<file path="config.mk">
export PLATFORM = asap7
export DESIGN_NAME = mul_datapath
export DESIGN_NICKNAME = d
export VERILOG_FILES = /design/src/rtl/mul_datapath.sv
export SDC_FILE = /design/constraint.sdc
export NUM_CORES = 1
export LEC_CHECK = 0
export BUFFER_PORTS_ARGS = -buffer_cell BUFx2_ASAP7_75t_R
export CAP_MARGIN = 20
export CORE_UTILIZATION = 35
export CORNER = WC
export CTS_BUF_LIST = BUFx8_ASAP7_75t_R
export CTS_CLUSTER_SIZE = 25
export DETAILED_ROUTE_END_ITERATION = 6
export GPL_TIMING_DRIVEN = 1
export HOLD_SLACK_MARGIN = 12.0
export PLACE_DENSITY = 0.59
export SLEW_MARGIN = 10
export SYNTH_ARGS = -nofsm -noshare
export SYNTH_HDL_FRONTEND = slang
export SYNTH_SLANG_ARGS = --single-unit
export TNS_END_PERCENT = 20
</file>
<file path="constraint.sdc">
# times in ps, capacitances in fF
create_clock -name clk -period 560 [get_ports clk]
set_clock_uncertainty 5 [all_clocks]
set_input_delay 112 -clock clk [delete_from_list [all_inputs] [get_ports clk]]
set_output_delay 112 -clock clk [all_outputs]
set_load 1 [all_outputs]
</file>
<file path="src/rtl/mul_datapath.sv">
// Shift-free multiply datapath: operand register A, down-counter B and accumulator P.
// Optional sticky overflow flag on the accumulator, enabled by defining MUL_DATAPATH_OVF_EN.
module mul_datapath #(
  parameter int unsigned WIDTH = 16
) (
  input  logic             clk,
  input  logic             rst,
  input  logic             LdA,
  input  logic             LdB,
  input  logic             LdP,
  input  logic             clrP,
  input  logic             decB,
  input  logic [WIDTH-1:0] data_in,
  output logic             eqz,
  output logic [WIDTH-1:0] product
`ifdef MUL_DATAPATH_OVF_EN
  ,
  output logic             ovf
`endif
);

  logic [WIDTH-1:0] a_q, a_d;
  logic [WIDTH-1:0] b_q, b_d;
  logic [WIDTH-1:0] p_q, p_d;
  logic [WIDTH-1:0] sum;

`ifdef MUL_DATAPATH_OVF_EN
  logic ovf_q, ovf_d;
  logic carry;

  assign {carry, sum} = {1'b0, p_q} + {1'b0, a_q};
  assign ovf = ovf_q;
`else
  assign sum = p_q + a_q;
`endif

  // eqz comes straight from the register so both gating and the controller see pre-edge B.
  assign eqz     = (b_q == '0);
  assign product = p_q;

  always_comb begin
    a_d = a_q;
    b_d = b_q;
    p_d = p_q;
`ifdef MUL_DATAPATH_OVF_EN
    ovf_d = ovf_q;
`endif

    if (LdA) begin
      a_d = data_in;
    end

    if (LdB) begin
      b_d = data_in;
    end else if (decB && !eqz) begin
      b_d = b_q - 1'b1;
    end

    if (clrP) begin
      p_d = '0;
`ifdef MUL_DATAPATH_OVF_EN
      ovf_d = 1'b0;
`endif
    end else if (LdP && !eqz) begin
      p_d = sum;
`ifdef MUL_DATAPATH_OVF_EN
      if (carry) begin
        ovf_d = 1'b1;
      end
`endif
    end
  end

  always_ff @(posedge clk) begin
    if (rst) begin
      a_q <= '0;
      b_q <= '0;
      p_q <= '0;
`ifdef MUL_DATAPATH_OVF_EN
      ovf_q <= 1'b0;
`endif
    end else begin
      a_q <= a_d;
      b_q <= b_d;
      p_q <= p_d;
`ifdef MUL_DATAPATH_OVF_EN
      ovf_q <= ovf_d;
`endif
    end
  end

endmodule

</file>
<file path="asap7_excerpts/config.mk">
# Excerpt of asap7/config.mk
# A value set with ?= is a default, which the design's own settings replace.
export DONT_USE_CELLS          = *x1p*_ASAP7* *xp*_ASAP7*
export DONT_USE_CELLS          += SDF* ICG*
export MIN_ROUTING_LAYER       ?= M2
export MIN_CLK_ROUTING_LAYER   ?= M4
export MAX_ROUTING_LAYER       ?= M7
</file>
<file path="asap7_excerpts/tech.lef">
# Excerpt of asap7/lef/asap7_tech_1x_201209.lef
LAYER M1
  TYPE ROUTING ;
  DIRECTION VERTICAL ;
  PITCH 0.036 ;
  WIDTH 0.018 ;
END M1
LAYER M2
  TYPE ROUTING ;
  DIRECTION HORIZONTAL ;
  WIDTH 0.018 ;
  PITCH 0.045 0.036 ;
END M2
LAYER M3
  TYPE ROUTING ;
  DIRECTION VERTICAL ;
  PITCH 0.036 ;
  WIDTH 0.018 ;
END M3
LAYER M4
  TYPE ROUTING ;
  DIRECTION HORIZONTAL ;
  PITCH 0.048 ;
  WIDTH 0.024 ;
END M4
LAYER M5
  TYPE ROUTING ;
  DIRECTION VERTICAL ;
  PITCH 0.048 ;
  WIDTH 0.024 ;
END M5
LAYER M6
  TYPE ROUTING ;
  DIRECTION HORIZONTAL ;
  PITCH 0.064 ;
  WIDTH 0.032 ;
END M6
LAYER M7
  TYPE ROUTING ;
  DIRECTION VERTICAL ;
  PITCH 0.064 ;
  WIDTH 0.032 ;
  TYPE ROUTING ;
  DIRECTION VERTICAL ;
END M7
# Excerpt of asap7/lef/asap7sc7p5t_28_R_1x_220121a.lef
SITE asap7sc7p5t
  CLASS CORE ;
  SIZE 0.054 BY 0.270 ;
END asap7sc7p5t
</file>
<file path="asap7_excerpts/setRC.tcl">
# Excerpt of asap7/setRC.tcl
# Resistance in kohm and capacitance in fF, per um of wire. Final timing uses extracted values instead.
set_layer_rc -layer M2 -resistance 4.62311E-02 -capacitance 1.84542E-01
set_layer_rc -layer M3 -resistance 3.63251E-02 -capacitance 1.53955E-01
set_layer_rc -layer M4 -resistance 2.03083E-02 -capacitance 1.89434E-01
set_layer_rc -layer M5 -resistance 1.93005E-02 -capacitance 1.71593E-01
set_layer_rc -layer M6 -resistance 1.18619E-02 -capacitance 1.76146E-01
set_layer_rc -layer M7 -resistance 1.25311E-02 -capacitance 1.47030E-01
set_wire_rc -signal -resistance 3.23151E-02 -capacitance 1.73323E-01
set_wire_rc -clock -resistance 5.13971E-02 -capacitance 1.44549E-01
</file>
<file path="asap7_excerpts/cells.lib">
/* Parts of the Liberty data used for synthesis and timing (excerpt, values as in the source). It
   holds, for a selection of cell families, the type with the most instances after synthesis (run
   1). Some cells of the worst setup path after layout (run 1) are included. Some of that path's
   arcs have their delay table, with only the index points near the path's slews and loads. Of an
   arc's conditions, only those that set its delay on the path are kept. Units and nominal
   conditions, the same in each file, are given once. Everything else is left out. */
/* asap7/lib/NLDM/asap7sc7p5t_INVBUF_RVT_SS_nldm_220122.lib.gz */
library (asap7sc7p5t_INVBUF_RVT_SS_nldm_211120) {
  delay_model : table_lookup;
  capacitive_load_unit (1,ff);
  leakage_power_unit : "1pW";
  time_unit : "1ps";
  voltage_unit : "1V";
  nom_temperature : 100;
  nom_voltage : 0.63;
  operating_conditions (PVT_0P63V_100C) {
    process : 1;
    temperature : 100;
    voltage : 0.63;
  }
  cell (BUFx2_ASAP7_75t_R) {
    area : 0.0729;
    leakage_power () {
      value : 1885.9;
    }
    pin (Y) {
      direction : output;
      function : "A";
    }
    pin (A) {
      direction : input;
      capacitance : 0.5065;
    }
  }
}
/* asap7/lib/NLDM/asap7sc7p5t_SEQ_RVT_SS_nldm_220123.lib */
library (asap7sc7p5t_SEQ_RVT_SS_nldm_220123) {
  lu_table_template (delay_template_7x7) {
    variable_1 : input_net_transition;
    variable_2 : total_output_net_capacitance;
  }
  cell (DFFHQNx1_ASAP7_75t_R) {
    area : 0.2916;
    leakage_power () {
      value : 3148.24;
    }
    pin (QN) {
      direction : output;
      function : "IQN";
      timing () {
        related_pin : "CLK";
        timing_sense : non_unate;
        timing_type : rising_edge;
        cell_fall (delay_template_7x7) {
          index_1 ("20, 40");
          index_2 ("0.72, 1.44, 2.88, 5.76");
          values ( \
            "74.375, 82.6789, 95.7604, 114.813", \
            "81.2066, 89.5065, 102.591, 121.647" \
          );
        }
      }
    }
    pin (CLK) {
      direction : input;
      capacitance : 0.446638;
    }
    pin (D) {
      direction : input;
      capacitance : 0.524726;
    }
    ff (IQN,IQNN) {
      clocked_on : "CLK";
      next_state : "!D";
    }
  }
}
/* asap7/lib/NLDM/asap7sc7p5t_SIMPLE_RVT_SS_nldm_211120.lib.gz */
library (asap7sc7p5t_SIMPLE_RVT_SS_nldm_211120) {
  lu_table_template (delay_template_7x7_x1) {
    variable_1 : input_net_transition;
    variable_2 : total_output_net_capacitance;
  }
  cell (AND3x1_ASAP7_75t_R) {
    area : 0.08748;
    leakage_power () {
      value : 1507.8;
    }
    pin (Y) {
      direction : output;
      function : "(A * B * C)";
    }
    pin (A) {
      direction : input;
      capacitance : 0.548668;
    }
    pin (B) {
      direction : input;
      capacitance : 0.511133;
    }
    pin (C) {
      direction : input;
      capacitance : 0.510343;
    }
  }
  cell (AND4x1_ASAP7_75t_R) {
    area : 0.10206;
    pin (Y) {
      direction : output;
      function : "(A * B * C * D)";
      timing () {
        related_pin : "D";
        timing_sense : positive_unate;
        timing_type : combinational;
        cell_rise (delay_template_7x7_x1) {
          index_1 ("10, 20, 40");
          index_2 ("0.72, 1.44");
          values ( \
            "44.5257, 51.027", \
            "46.4281, 52.9465", \
            "49.7909, 56.275" \
          );
        }
      }
    }
    pin (A) {
      direction : input;
      capacitance : 0.553061;
    }
    pin (B) {
      direction : input;
      capacitance : 0.510941;
    }
    pin (C) {
      direction : input;
      capacitance : 0.507309;
    }
    pin (D) {
      direction : input;
      capacitance : 0.526481;
    }
  }
  cell (FAx1_ASAP7_75t_R) {
    area : 0.20412;
    pin (CON) {
      direction : output;
      function : "(!A * !B) + (!A * !CI) + (!B * !CI)";
      timing () {
        related_pin : "A";
        timing_sense : negative_unate;
        timing_type : combinational;
        when : "(!B * CI)";
        cell_fall (delay_template_7x7_x1) {
          index_1 ("20, 40, 80");
          index_2 ("1.44, 2.88");
          values ( \
            "31.8265, 44.6516", \
            "37.3013, 50.1019", \
            "46.6109, 60.6849" \
          );
        }
      }
    }
    pin (SN) {
      direction : output;
      function : "(A * B * !CI) + (A * !B * CI) + (!A * B * CI) + (!A * !B * !CI)";
    }
    pin (A) {
      direction : input;
      capacitance : 1.68142;
    }
    pin (B) {
      direction : input;
      capacitance : 1.83977;
    }
    pin (CI) {
      direction : input;
      capacitance : 1.3961;
    }
  }
  cell (NAND2x1_ASAP7_75t_R) {
    area : 0.08748;
    leakage_power () {
      value : 1019.9;
    }
    pin (Y) {
      direction : output;
      function : "(!A) + (!B)";
    }
    pin (A) {
      direction : input;
      capacitance : 0.924899;
    }
    pin (B) {
      direction : input;
      capacitance : 0.924444;
    }
  }
  cell (OR2x2_ASAP7_75t_R) {
    area : 0.08748;
    pin (Y) {
      direction : output;
      function : "(A) + (B)";
      timing () {
        related_pin : "B";
        timing_sense : positive_unate;
        timing_type : combinational;
        cell_rise (delay_template_7x7_x1) {
          index_1 ("20, 40");
          index_2 ("1.44, 2.88");
          values ( \
            "30.8943, 36.2329", \
            "37.8395, 43.1584" \
          );
        }
      }
    }
    pin (A) {
      direction : input;
      capacitance : 0.473034;
    }
    pin (B) {
      direction : input;
      capacitance : 0.486821;
    }
  }
  cell (XOR2x2_ASAP7_75t_R) {
    area : 0.16038;
    pin (Y) {
      direction : output;
      function : "(A * !B) + (!A * B)";
      timing () {
        related_pin : "B";
        timing_sense : negative_unate;
        timing_type : combinational;
        when : "A";
        cell_rise (delay_template_7x7_x1) {
          index_1 ("10, 20, 40");
          index_2 ("1.44, 2.88");
          values ( \
            "49.7618, 55.7399", \
            "53.2917, 59.2748", \
            "59.9333, 65.8999" \
          );
        }
      }
    }
    pin (A) {
      direction : input;
      capacitance : 0.847255;
    }
    pin (B) {
      direction : input;
      capacitance : 0.901156;
    }
  }
}
</file>
Yosys cells after proc, flatten, opt, wreduce, memory -nomap -nowiden
Cells that the tools add are included.

storage, ports and cells
  output and inout bits = 17
  flip-flop bits (word level) = 48
  input port bits = 23

cells by class
  reduce and logical (&&, ||, !) cells = 6
  muxes and demuxes = 2
  add/subtract/negate cells = 2

operator list
  operator                                             number
  two-way mux 16 bit                                   2
  adder 16 bit                                         1
  logical NOT 16 bit                                   1
  subtractor 16 x 1 -> 16 bit (second input constant)  1
  logical AND 1 bit                                    2
  nonzero test 2 bit                                   1
  OR reduction 2 bit                                   1
  logical NOT 1 bit                                    1

Depth between registers and ports, before layout
Gate-level depths: netlist (run 1).

  depth after elaboration = 5
  mapped depth = 9

Worst setup path after synthesis (run 1)
Ideal clock, no wire load.

  path type = register -> register
  from = register a_q[0]
  to = register p_q[10] (netlist: product[10])
  arrival time = 513.5 ps
  stages on the path, launching flop included = 10
  slack = 13.7 ps
  period minus slack after synthesis = 546.3 ps
  cell sequence = DFFHQNx1 > NOR2x1 > FAx1 > MAJx2 > OA211x2 > OR5x1 > AND3x2 > XOR2x2 > AND4x1 > OR2x2

between the ends
  longest elaborated chain between the ends = 1

RTL lines
  what                    RTL line  source
  from (decl)             22        logic [WIDTH-1:0] a_q, a_d;
  from (signal assigned)  76        a_q <= '0;
  from (signal assigned)  83        a_q <= a_d;
  adder 16 bit            34        assign sum = p_q + a_q;
  to (signal assigned)    85        p_q <= p_d;
  to (decl)               24        logic [WIDTH-1:0] p_q, p_d;

No other way between the ends.
A chain may end at the register's enable or synchronous reset.

Worst setup path after layout (run 1)
  from = register p_q[1] (netlist: product[1])
  to = register p_q[10] (netlist: product[10])

between the ends
  longest elaborated chain between the ends = 1

RTL lines
  what          RTL line
  adder 16 bit  34

No other way between the ends.

Use of the excerpt's cells after synthesis (run 1)
instances and area
  cell type                      number  total area (µm²)
  DFFHQNx1                       48      13.997
  BUFx2                          36      2.624
  NAND2x1                        33      2.887
  AND3x1                         25      2.187
  XOR2x2                         21      3.368
  OR2x2                          15      1.312
  AND4x1                         8       0.816
  FAx1                           1       0.204
  types not in the excerpt (30)  201     21.710
  all cells                      388     49.105

Cell delays on the worst setup path of the routed design (run 1)
Loads are pin plus wire capacitance. Wire resistance can move a delay away from a plain table lookup.

start of the path
  path type = register -> register
  clock arrival at the launching flip-flop = 69.5 ps

arcs
  cell type  arc        edges         wire delay to the input (ps)  slew at the input (ps)  fanout  load capacitance (fF)  cell delay (ps)
  DFFHQNx1   CLK -> QN  rise -> fall  0.0                           25.6                    3       2.28                   92.1
  INVx2      A -> Y     fall -> rise  0.2                           49.6                    2       2.44                   25.7
  FAx1       A -> CON   rise -> fall  0.3                           30.7                    2       1.98                   39.5
  MAJx2      C -> Y     fall -> fall  0.2                           57.0                    2       1.50                   54.8
  OA211x2    A2 -> Y    fall -> fall  0.1                           19.4                    3       2.30                   55.8
  OR5x1      D -> Y     fall -> fall  0.3                           29.0                    2       2.10                   86.1
  AND3x2     B -> Y     fall -> fall  0.3                           42.0                    2       1.59                   38.3
  XOR2x2     B -> Y     fall -> rise  0.1                           15.0                    2       1.47                   51.6
  AND4x1     D -> Y     rise -> rise  0.1                           21.4                    1       0.50                   44.7
  OR2x2      B -> Y     rise -> rise  0.0                           24.1                    1       0.55                   29.0

at the end point
  arrival time = 588.9 ps
  data required time = 608.4 ps
  slack = 19.5 ps

==> out/metrics.cfg, run 1 <==
[clock_tree]
cts_max_level=2
cts_root_buf=BUFx8
cts_setup_buffers=0
clock_latency_ps=71
clock-sinks=48
clockBufferDepth=2
cts_inserted_buffers=5
cts_tree=built
clk_pin_slew_worst_paths_ps=27

[routing]
vias_per_cell=6.70
drt_iter0_drc=56
drc_errors=0
wl_per_cell_um=1.80
drtAntennaViolNets=0
drt_wl_total_um=887
dr.pass1.iters=3
vias=3296

[setup_path]
cp.required_ps=608
path_max_fanout=3
critPathCaptureType=flop
cp-start-kind=flop
crit_arrival_ps=589
setup.worst_path.class=reg -> reg

[final_layout]
finish.utilization=0.389
multi_input_area_um2=30.7
fill_cells=704
antenna_cells=0
seq_area_um2=14.0
nets=429
syn_to_final_growth_pct=8.31
drive_gt1_frac=0.473

[logic_synthesis]
yosysWarningCount=1
syn_area_um2=49.1
yosys_register_bits=48
synth_fp_nets=412
syn_inst=388
async_reset_ff_frac=0
synthFlopType=DFFHQNx1
synthDistinctLibCells=38
seq_area_frac_synth=0.285
syn_area_per_cell_um2=0.127

[global_route]
grt_first_pass_wirelength_mm=1.45
grt_max_degree=33
grt_overflow_total=0
grt_usage=0.0575
first_global_vias=3039

[placed_design]
place_hpwl_um=704
gp_congestion=0.510
port_buffers=39
dpl_worst_slack_ps=6.27

[sta]
fmax_ghz=1.85
rsz0062_at_grt=no
fin_crit_ps=540
report.final.slew_viol_count=0
worstMarginPinSlew_ps=208
tns_ps=0
max-slew-margin-rel=0.350
setup_violations=0
post-route-period-util=0.965
setup_ws_ps=19.5
hold_viol=0

[power_and_ir_drop]
p_per_area_mw_per_mm2=3580
p_leak_nw=638
ir_drop_mv=1.32

[floorplan]
fp.dieW_um=13.8
io_pins=40
initial_utilization=0.359
coreArea_um2=137
fp-row-count=43
dieArea_um2=192
dieHeight_um=13.8

[worst_hold_path]
hp-class=in -> reg

[run]
max-cap-violations=0

[outcome]
outcome=finished clean

## path summary, 6_finish.rpt
| kind | cells after the start | slack, ps | start | end |
|---|---|---|---|---|
| max | 9 | 20 | product[1] | product[10] |
| min | 2 | 76 | rst | b_q[15] |
| max reg2reg | 9 | 20 | product[1] | product[10] |
| min reg2reg | 2 | 101 | b_q[15] | b_q[15] |
## report_power, final
| part | leakage [nW] | total [W] | internal [W] | switching [W] |
|---|---|---|---|---|
| Sequential | 132 | 0.0000923 | 0.0000856 | 0.00000656 |
| Combinational | 487 | 0.0000452 | 0.0000244 | 0.0000203 |
| Clock | 19.7 | 0.0000529 | 0.0000255 | 0.0000274 |
| Total | 638 | 0.000190 | 0.000135 | 0.0000543 |
## routing by layer
layer  GRT usage  wire length, µm  vias to the layer above
M1             -                -                     1357
M4        0.0194               63                       25
M5        0.0155               23                        0
M2         0.138              389                     1779
M3         0.108              410                      135
M6             0                0                        0
M7             0                0                        -
## cell families after synthesis
group,Yosys count,share of synthesized area
simple gates,139,0.262
compound gates,94,0.232
buf+inv,66,0.0903
flops,48,0.285
xor+xnor,33,0.108
fa+ha+maj,8,0.0229
## through the flow
stage | power (W) | hold slack [ps] | cells | instance area, µm²
2_1_floorplan | 0.000135 | 93.9 | 388 | 49.1
3_3_place_gp | 0.000140 | 99.9 | 484 | 52.1
3_5_place_dp | 0.000140 | 100 | 484 | 52.1
4_1_cts | 0.000192 | 76.0 | 492 | 53.2
5_1_grt | 0.000197 | 77.4 | 492 | 53.2
6_report | 0.000190 | 75.8 | 492 | 53.2
## final cells by class
type,count,share of cell area
Tap cell,86,0.0471
Sequential cell,48,0.263
Multi-Input combinational cell,274,0.577
Clock inverter,3,0.00411
Clock buffer,5,0.0164
Inverter,23,0.0197
Timing Repair Buffer,53,0.0726
## sequential cells by signal (all words and copies together) (netlist names)
register and cells:
a_q 16, b_q 16, product 16
## cell usage after synthesis (2+ instances only)
master	count	area, µm²
AND3x1	25	2.19
AND3x2	3	0.306
AOI211x1	5	0.875
OA211x2	23	2.68
OA22x2	4	0.583
OR3x1	16	1.40
NOR2x1	13	1.14
NAND2x1	33	2.89
BUFx2	36	2.62
AO21x1	9	0.787
BUFx4f	2	0.233
XNOR2x2	11	1.76
AND2x2	15	1.31
NAND3x1	2	0.321
OR2x2	15	1.31
OA21x2	23	2.35
OAI21x1	12	1.40
INVx1	22	0.962
BUFx3	3	0.262
MAJx2	7	0.919
DFFHQNx1	48	14.0
AND5x1	2	0.233
AOI21x1	10	1.17
OR4x1	4	0.408
XOR2x2	21	3.37
AO22x1	2	0.262
AND4x1	8	0.816
AO211x2	2	0.467
OR5x1	2	0.233
BUFx6f	2	0.292
## repair_timing
action | in CTS | in global routing
endpoints found under the setup margin | 0 | 2
hold buffers | 0 | 0
resized for setup | 0 | 1
## critical path, stage by stage, from the launching register on
cell      delay, ps
DFFHQNx1         92
INVx2            26
FAx1             39
MAJx2            55
OA211x2          56
OR5x1            86
AND3x2           38
XOR2x2           52
AND4x1           45
OR2x2            29
## layout by cell type (no fill, tap or decap), types with 4 or more instances in the layout
cell and n:
AO21x1 9, BUFx2 53, DFFHQNx1 48, BUFx8 5
MAJx2 7, OA22x2 4, NOR2x1 13, INVx2 4
AOI211x1 5, OR4x1 4, OR3x1 16, XNOR2x2 11
NAND2x1 33, OAI21x1 12, AND3x1 25, AND4x1 8
AOI21x1 10, OR2x2 15, OA211x2 23, INVx1 20
AND2x2 15, OA21x2 23, XOR2x2 21
Power figures use the tool's default switching activity.
==> run 2, diff against run 1 <==
Settings changed: CELL_PAD_IN_SITES_DETAIL_PLACEMENT set to 2, CELL_PAD_IN_SITES_GLOBAL_PLACEMENT set to 2, PLACE_DENSITY 0.59 to 0.81.
==> run 2 against run 1 <==
Compared with the run above:
- setup slack improved by 3.2 ps
- non-clock buffer count is 2 higher
- sequential share of layout area shrank 0.14 points
- combinational power increased by 2%
- clock power rose by 12%
- first-iteration DRC count rose by 3.6%
- clock-buffer cell count up 1
- critical path type unchanged
- critical endpoint unchanged
==> out/metrics.cfg, run 2 (same netlist as run 1, synthesis figures left out) <==
[outcome]
outcome=finished clean

[global_route]
grt_max_degree=33
grt_overflow_total=0
grt_usage=0.0680
first_global_vias=3450
grt_first_pass_wirelength_mm=1.66

[final_layout]
nets=431
seq_area_um2=14.0
antenna_cells=0
multi_input_area_um2=30.7
finish.utilization=0.391
fin_area_um2=53.5
mostFrequentLayoutCell=BUFx2
drive_gt1_frac=0.475
syn_to_final_growth_pct=8.91
fill_cells=841
layout_common_cells=BUFx2, DFFHQNx1, NAND2x1

[routing]
wl_per_cell_um=2.09
vias_per_cell=6.82
vias=3371
drtAntennaViolNets=0
dr.pass1.iters=3
drc_errors=0
drt_iter0_drc=58
drt_wl_total_mm=1.03

[floorplan]
dieArea_um2=192
io_pins=40
fp.dieW_um=13.8
initial_utilization=0.359
coreArea_um2=137
fp-row-count=43
dieHeight_um=13.8

[power_and_ir_drop]
p_sw_frac=0.289
share_comb_of_total_power=0.233
seq_power_share=0.466
net-switching-power_w=0.0000571
p_leak_nw=644
internal_power_w=0.000140
ir_drop_mv=1.69
p_per_area_mw_per_mm2=3700
clkPwrFrac=0.300

[clock_tree]
hold_buffers=0
cts_tree=built
clock-sinks=48
post_cts_resized=0
cts_root_buf=BUFx8
clock_latency_ps=72
cts_setup_buffers=0
clk_pin_slew_worst_paths_ps=28
clockBufferDepth=2
cts_inserted_buffers=5
cts_max_level=2

[setup_path]
cp.required_ps=610
cp-start-kind=flop
path_cells=NOR2x1 > FAx1 > MAJx2 > OA211x2 > OR5x1 > AND3x2 > XOR2x2 > AND4x1 > OR2x2
critPathCaptureType=flop
path_delay_family=simple AND/OR/NAND/NOR gates
cp_slowest_cell=DFFHQNx1
path_max_fanout=3
r2r_start=product[0]
crit_arrival_ps=587
critPathMaxStageDelay_ps=87
regToRegEndpoint=product[10]
r2r_slack_ps=23
setup.worst_path.class=reg -> reg
crit_buf_inv=0
r2r_cells=9

[placed_design]
gp_congestion=0.532
postPlaceCellArea_um2=52.2
place_hpwl_um=810
port_buffers=39

[worst_hold_path]
hp-class=in -> reg
min_to=b_q[15]
worstHoldStart=data_in[15]
hold_path_depth=3

[run]
max-cap-violations=0

[sta]
setup_violations=0
fin_crit_ps=537
tns_ps=0
report.final.slew_viol_count=0
fmax_ghz=1.86
rsz0062_at_grt=no
max-slew-margin-rel=0.375
worstMarginPinSlew_ps=200
whs_ps=74.2
hold_viol=0
post-route-period-util=0.959

==> run 2: per-layer routing <==
metal | vias to the layer above | track usage | wire (µm)
M7 | - | 0 | 0
M1 | 1360 | - | -
M5 | 0 | 0.0163 | 21
M2 | 1883 | 0.150 | 434
M3 | 104 | 0.139 | 515
M6 | 0 | 0 | 0
M4 | 24 | 0.0235 | 58
==> run 2: area by class of cell <==
cell class                 instances  area share
clock buffer                       6      0.0196
clock inverter                     2     0.00327
inverter                          23      0.0196
timing repair buffer              55      0.0752
multi-input combinational        274       0.574
sequential                        48       0.262
tap                               86      0.0469
==> run 2: through the flow <==
step	power, W	setup WS (ps)	std cells
finish	0.000198	22.7	494
global route	0.000204	3.81	494
CTS	0.000199	7.62	494
detailed placement	0.000141	1.74	486
global placement	0.000140	16.1	486
floorplan	0.000135	13.7	388
==> run 2: worst reg2reg max path, stage delays in order, from the launching register on <==
cell      delay (ps)
DFFHQNx1          87
NOR2x1            32
FAx1              41
MAJx2             54
OA211x2           56
OR5x1             79
AND3x2            38
XOR2x2            52
AND4x1            47
OR2x2             31
==> run 2: how the worst max path moves through the flow <==
stage                          start           to  cells after the start
after floorplan               a_q[0]  product[10]                      9
after global placement    product[1]  product[10]                      9
after detailed placement  product[1]  product[10]                      9
after CTS                 product[1]  product[10]                      9
after global routing          a_q[0]  product[10]                      9
final                     product[0]  product[10]                      9
==> run 2: power by group through the flow <==
stage | Combinational (W) | Sequential, W | Clock (W)
5_1_grt | 0.0000486 | 0.0000928 | 0.0000630
3_5_place_dp | 0.0000464 | 0.0000949 | 0
4_1_cts | 0.0000466 | 0.0000923 | 0.0000606
3_3_place_gp | 0.0000456 | 0.0000947 | 0
6_report | 0.0000462 | 0.0000922 | 0.0000595
2_1_floorplan | 0.0000416 | 0.0000938 | 0
==> run 3, diff against run 2 <==
--- a/config.mk
+++ b/config.mk
@@ -18,4 +18,5 @@
 export HOLD_SLACK_MARGIN = 12.0
 export PLACE_DENSITY = 0.81
+export SETUP_SLACK_MARGIN = 30.0
 export SLEW_MARGIN = 10
 export SYNTH_ARGS = -nofsm -noshare
==> constraint.sdc (replaced) <==
# times in ps, capacitances in fF
create_clock -name clk -period 560 [get_ports clk]
set_clock_uncertainty 5 [all_clocks]
set_input_delay 28 -clock clk [delete_from_list [all_inputs] [get_ports clk]]
set_output_delay 28 -clock clk [all_outputs]
set_load 1 [all_outputs]
==> run 3 against run 2 <==
Compared with the run above:
- critical path depth unchanged
- setup slack improved by 16 ps
- worst hold slack got worse by 55 ps
- clock-buffer cell count unchanged
- non-clock buffer count increased by 16
- sequential share of layout area decreased by 0.56 points
==> out/metrics.cfg, run 3 (same netlist as run 1, synthesis figures left out) <==
[final_layout]
layout_common_cells=BUFx2, DFFHQNx1, NAND2x1
drive_gt1_frac=0.495
nets=447
fill_cells=869
mostFrequentLayoutCell=BUFx2
syn_to_final_growth_pct=11.3
antenna_cells=0

[setup_path]
regToRegEndpoint=product[10]
r2r_cells=9
path_delay_family=simple AND/OR/NAND/NOR gates
cp-start-kind=flop
path_max_fanout=3
critPathMaxStageDelay_ps=88
path_cells=NOR2x1 > FAx1 > MAJx2 > OA211x2 > OR5x1 > AND3x2 > XOR2x2 > AND4x1 > OR2x2
setup.worst_path.class=reg -> reg
r2r_start=a_q[0]
critPathCaptureType=flop
crit_start=a_q[0]
crit_arrival_ps=569
critPathCapture=product[10]
cp.required_ps=608
cp_num_cells=9
cp_slowest_cell=DFFHQNx1
crit_buf_inv=0
r2r_slack_ps=39

[run]
max-cap-violations=0

[routing]
wl_m4_um=51
wl_per_cell_um=2.01
dr.pass1.iters=2
wl_m2_um=444
drt_iter0_drc=48
drc_errors=0
drt_wl_total_mm=1.03
vias=3429
dr_wl_m3_um=511
drtAntennaViolNets=0
vias_per_cell=6.72

[clock_tree]
cts_root_buf=BUFx8
clock-sinks=48
cts_inserted_buffers=5
cts_tree=built
clockBufferDepth=2
clock_latency_ps=71
clk_pin_slew_worst_paths_ps=29
cts_max_level=2

[sta]
fmax_ghz=1.92
tns_ps=0
max-slew-margin-rel=0.248
setup_violations=0
fin_crit_ps=521
post-route-period-util=0.930
rsz0062_at_grt=yes
report.final.slew_viol_count=0
hold_viol=0
worstMarginPinSlew_ps=241

[floorplan]
initial_utilization=0.359
fp.dieW_um=13.8
fp-row-count=43
dieArea_um2=192
io_pins=40
dieHeight_um=13.8
coreArea_um2=137

[power_and_ir_drop]
share_comb_of_total_power=0.239
clkPwrFrac=0.296
seq_power_share=0.465
net-switching-power_w=0.0000569
p_per_area_mw_per_mm2=3640
p_sw_frac=0.286
ir_drop_mv=1.29
internal_power_w=0.000141
p_leak_nw=659
finalPower_w=0.000199

[placed_design]
port_buffers=39
gp_congestion=0.535
place_hpwl_um=805

[global_route]
grt_max_degree=33
grt_overflow_total=0
first_global_vias=3487
grt_first_pass_wirelength_mm=1.70
grt_usage=0.0675

[worst_hold_path]
hp-class=in -> reg

[outcome]
outcome=finished clean

## run 3: cell count changes in the layout (fill, tap and decap cells not counted), sizes merged
cell	previous run	this run
BUF	61	77
## run 3: layout make-up
type                    instances  area [µm²]  share of cell area
clock buffers                   6        1.05              0.0192
clock inverters                 2       0.175             0.00320
inverters                      23        1.05              0.0192
multi-input cells             274        30.7               0.561
flip-flops and latches         48        14.0               0.256
well taps                      86        2.51              0.0459
repair buffers                 71        5.19              0.0950
## run 3: power groups by stage
stage	clock network, W	registers, W	logic (W)
final	0.0000589	0.0000924	0.0000475
after CTS	0.0000599	0.0000924	0.0000479
after global routing	0.0000625	0.0000929	0.0000501
after floorplan	0	0.0000938	0.0000416
after detailed placement	0	0.0000951	0.0000459
after global placement	0	0.0000949	0.0000450
## run 3: per-stage QoR
step                      setup WS [ps]  std cells  utilization  instance area, µm²  hold WS [ps]
after floorplan                    24.6        388            -                49.1          38.0
after global placement             26.2        482        0.380                51.9          70.7
after detailed placement           13.3        482        0.380                51.9          72.1
after CTS                          33.0        510        0.400                54.6          19.4
after global routing               23.9        510        0.400                54.6          18.9
final                              38.9        510        0.400                54.6          19.5
## run 3: what timing repair did
action / CTS / global route
setup endpoints to repair: 2 / 2
setup buffers: 2 / 0
endpoints found under the hold margin: 29 / 0
pin swaps: 1 / 4
hold buffers: 18 / 0
resized for setup: 1 / 0
## run 3: tightest hold or removal path: stages
cell    delay [ps]
BUFx2           19
BUFx2           43
NOR2x1          26
## run 3: worst min path at each step
stage,startpoint,endpoint,slack (ps),cells after the start
floorplan,data_in[15],b_q[15],38,2
global placement,rst,b_q[15],71,2
detailed placement,rst,b_q[15],72,2
CTS,rst,b_q[10],19,3
global route,rst,b_q[11],19,3
finish,rst,b_q[10],19,3
## run 3: routing by layer
| metal | vias to the layer above | part of all wire | track usage |
|---|---|---|---|
| M5 | 0 | 0.017 | 0.0133 |
| M6 | 0 | 0 | 0 |
| M4 | 22 | 0.050 | 0.0177 |
| M1 | 1391 | - | - |
| M7 | - | 0 | 0 |
| M3 | 96 | 0.50 | 0.141 |
| M2 | 1920 | 0.43 | 0.154 |
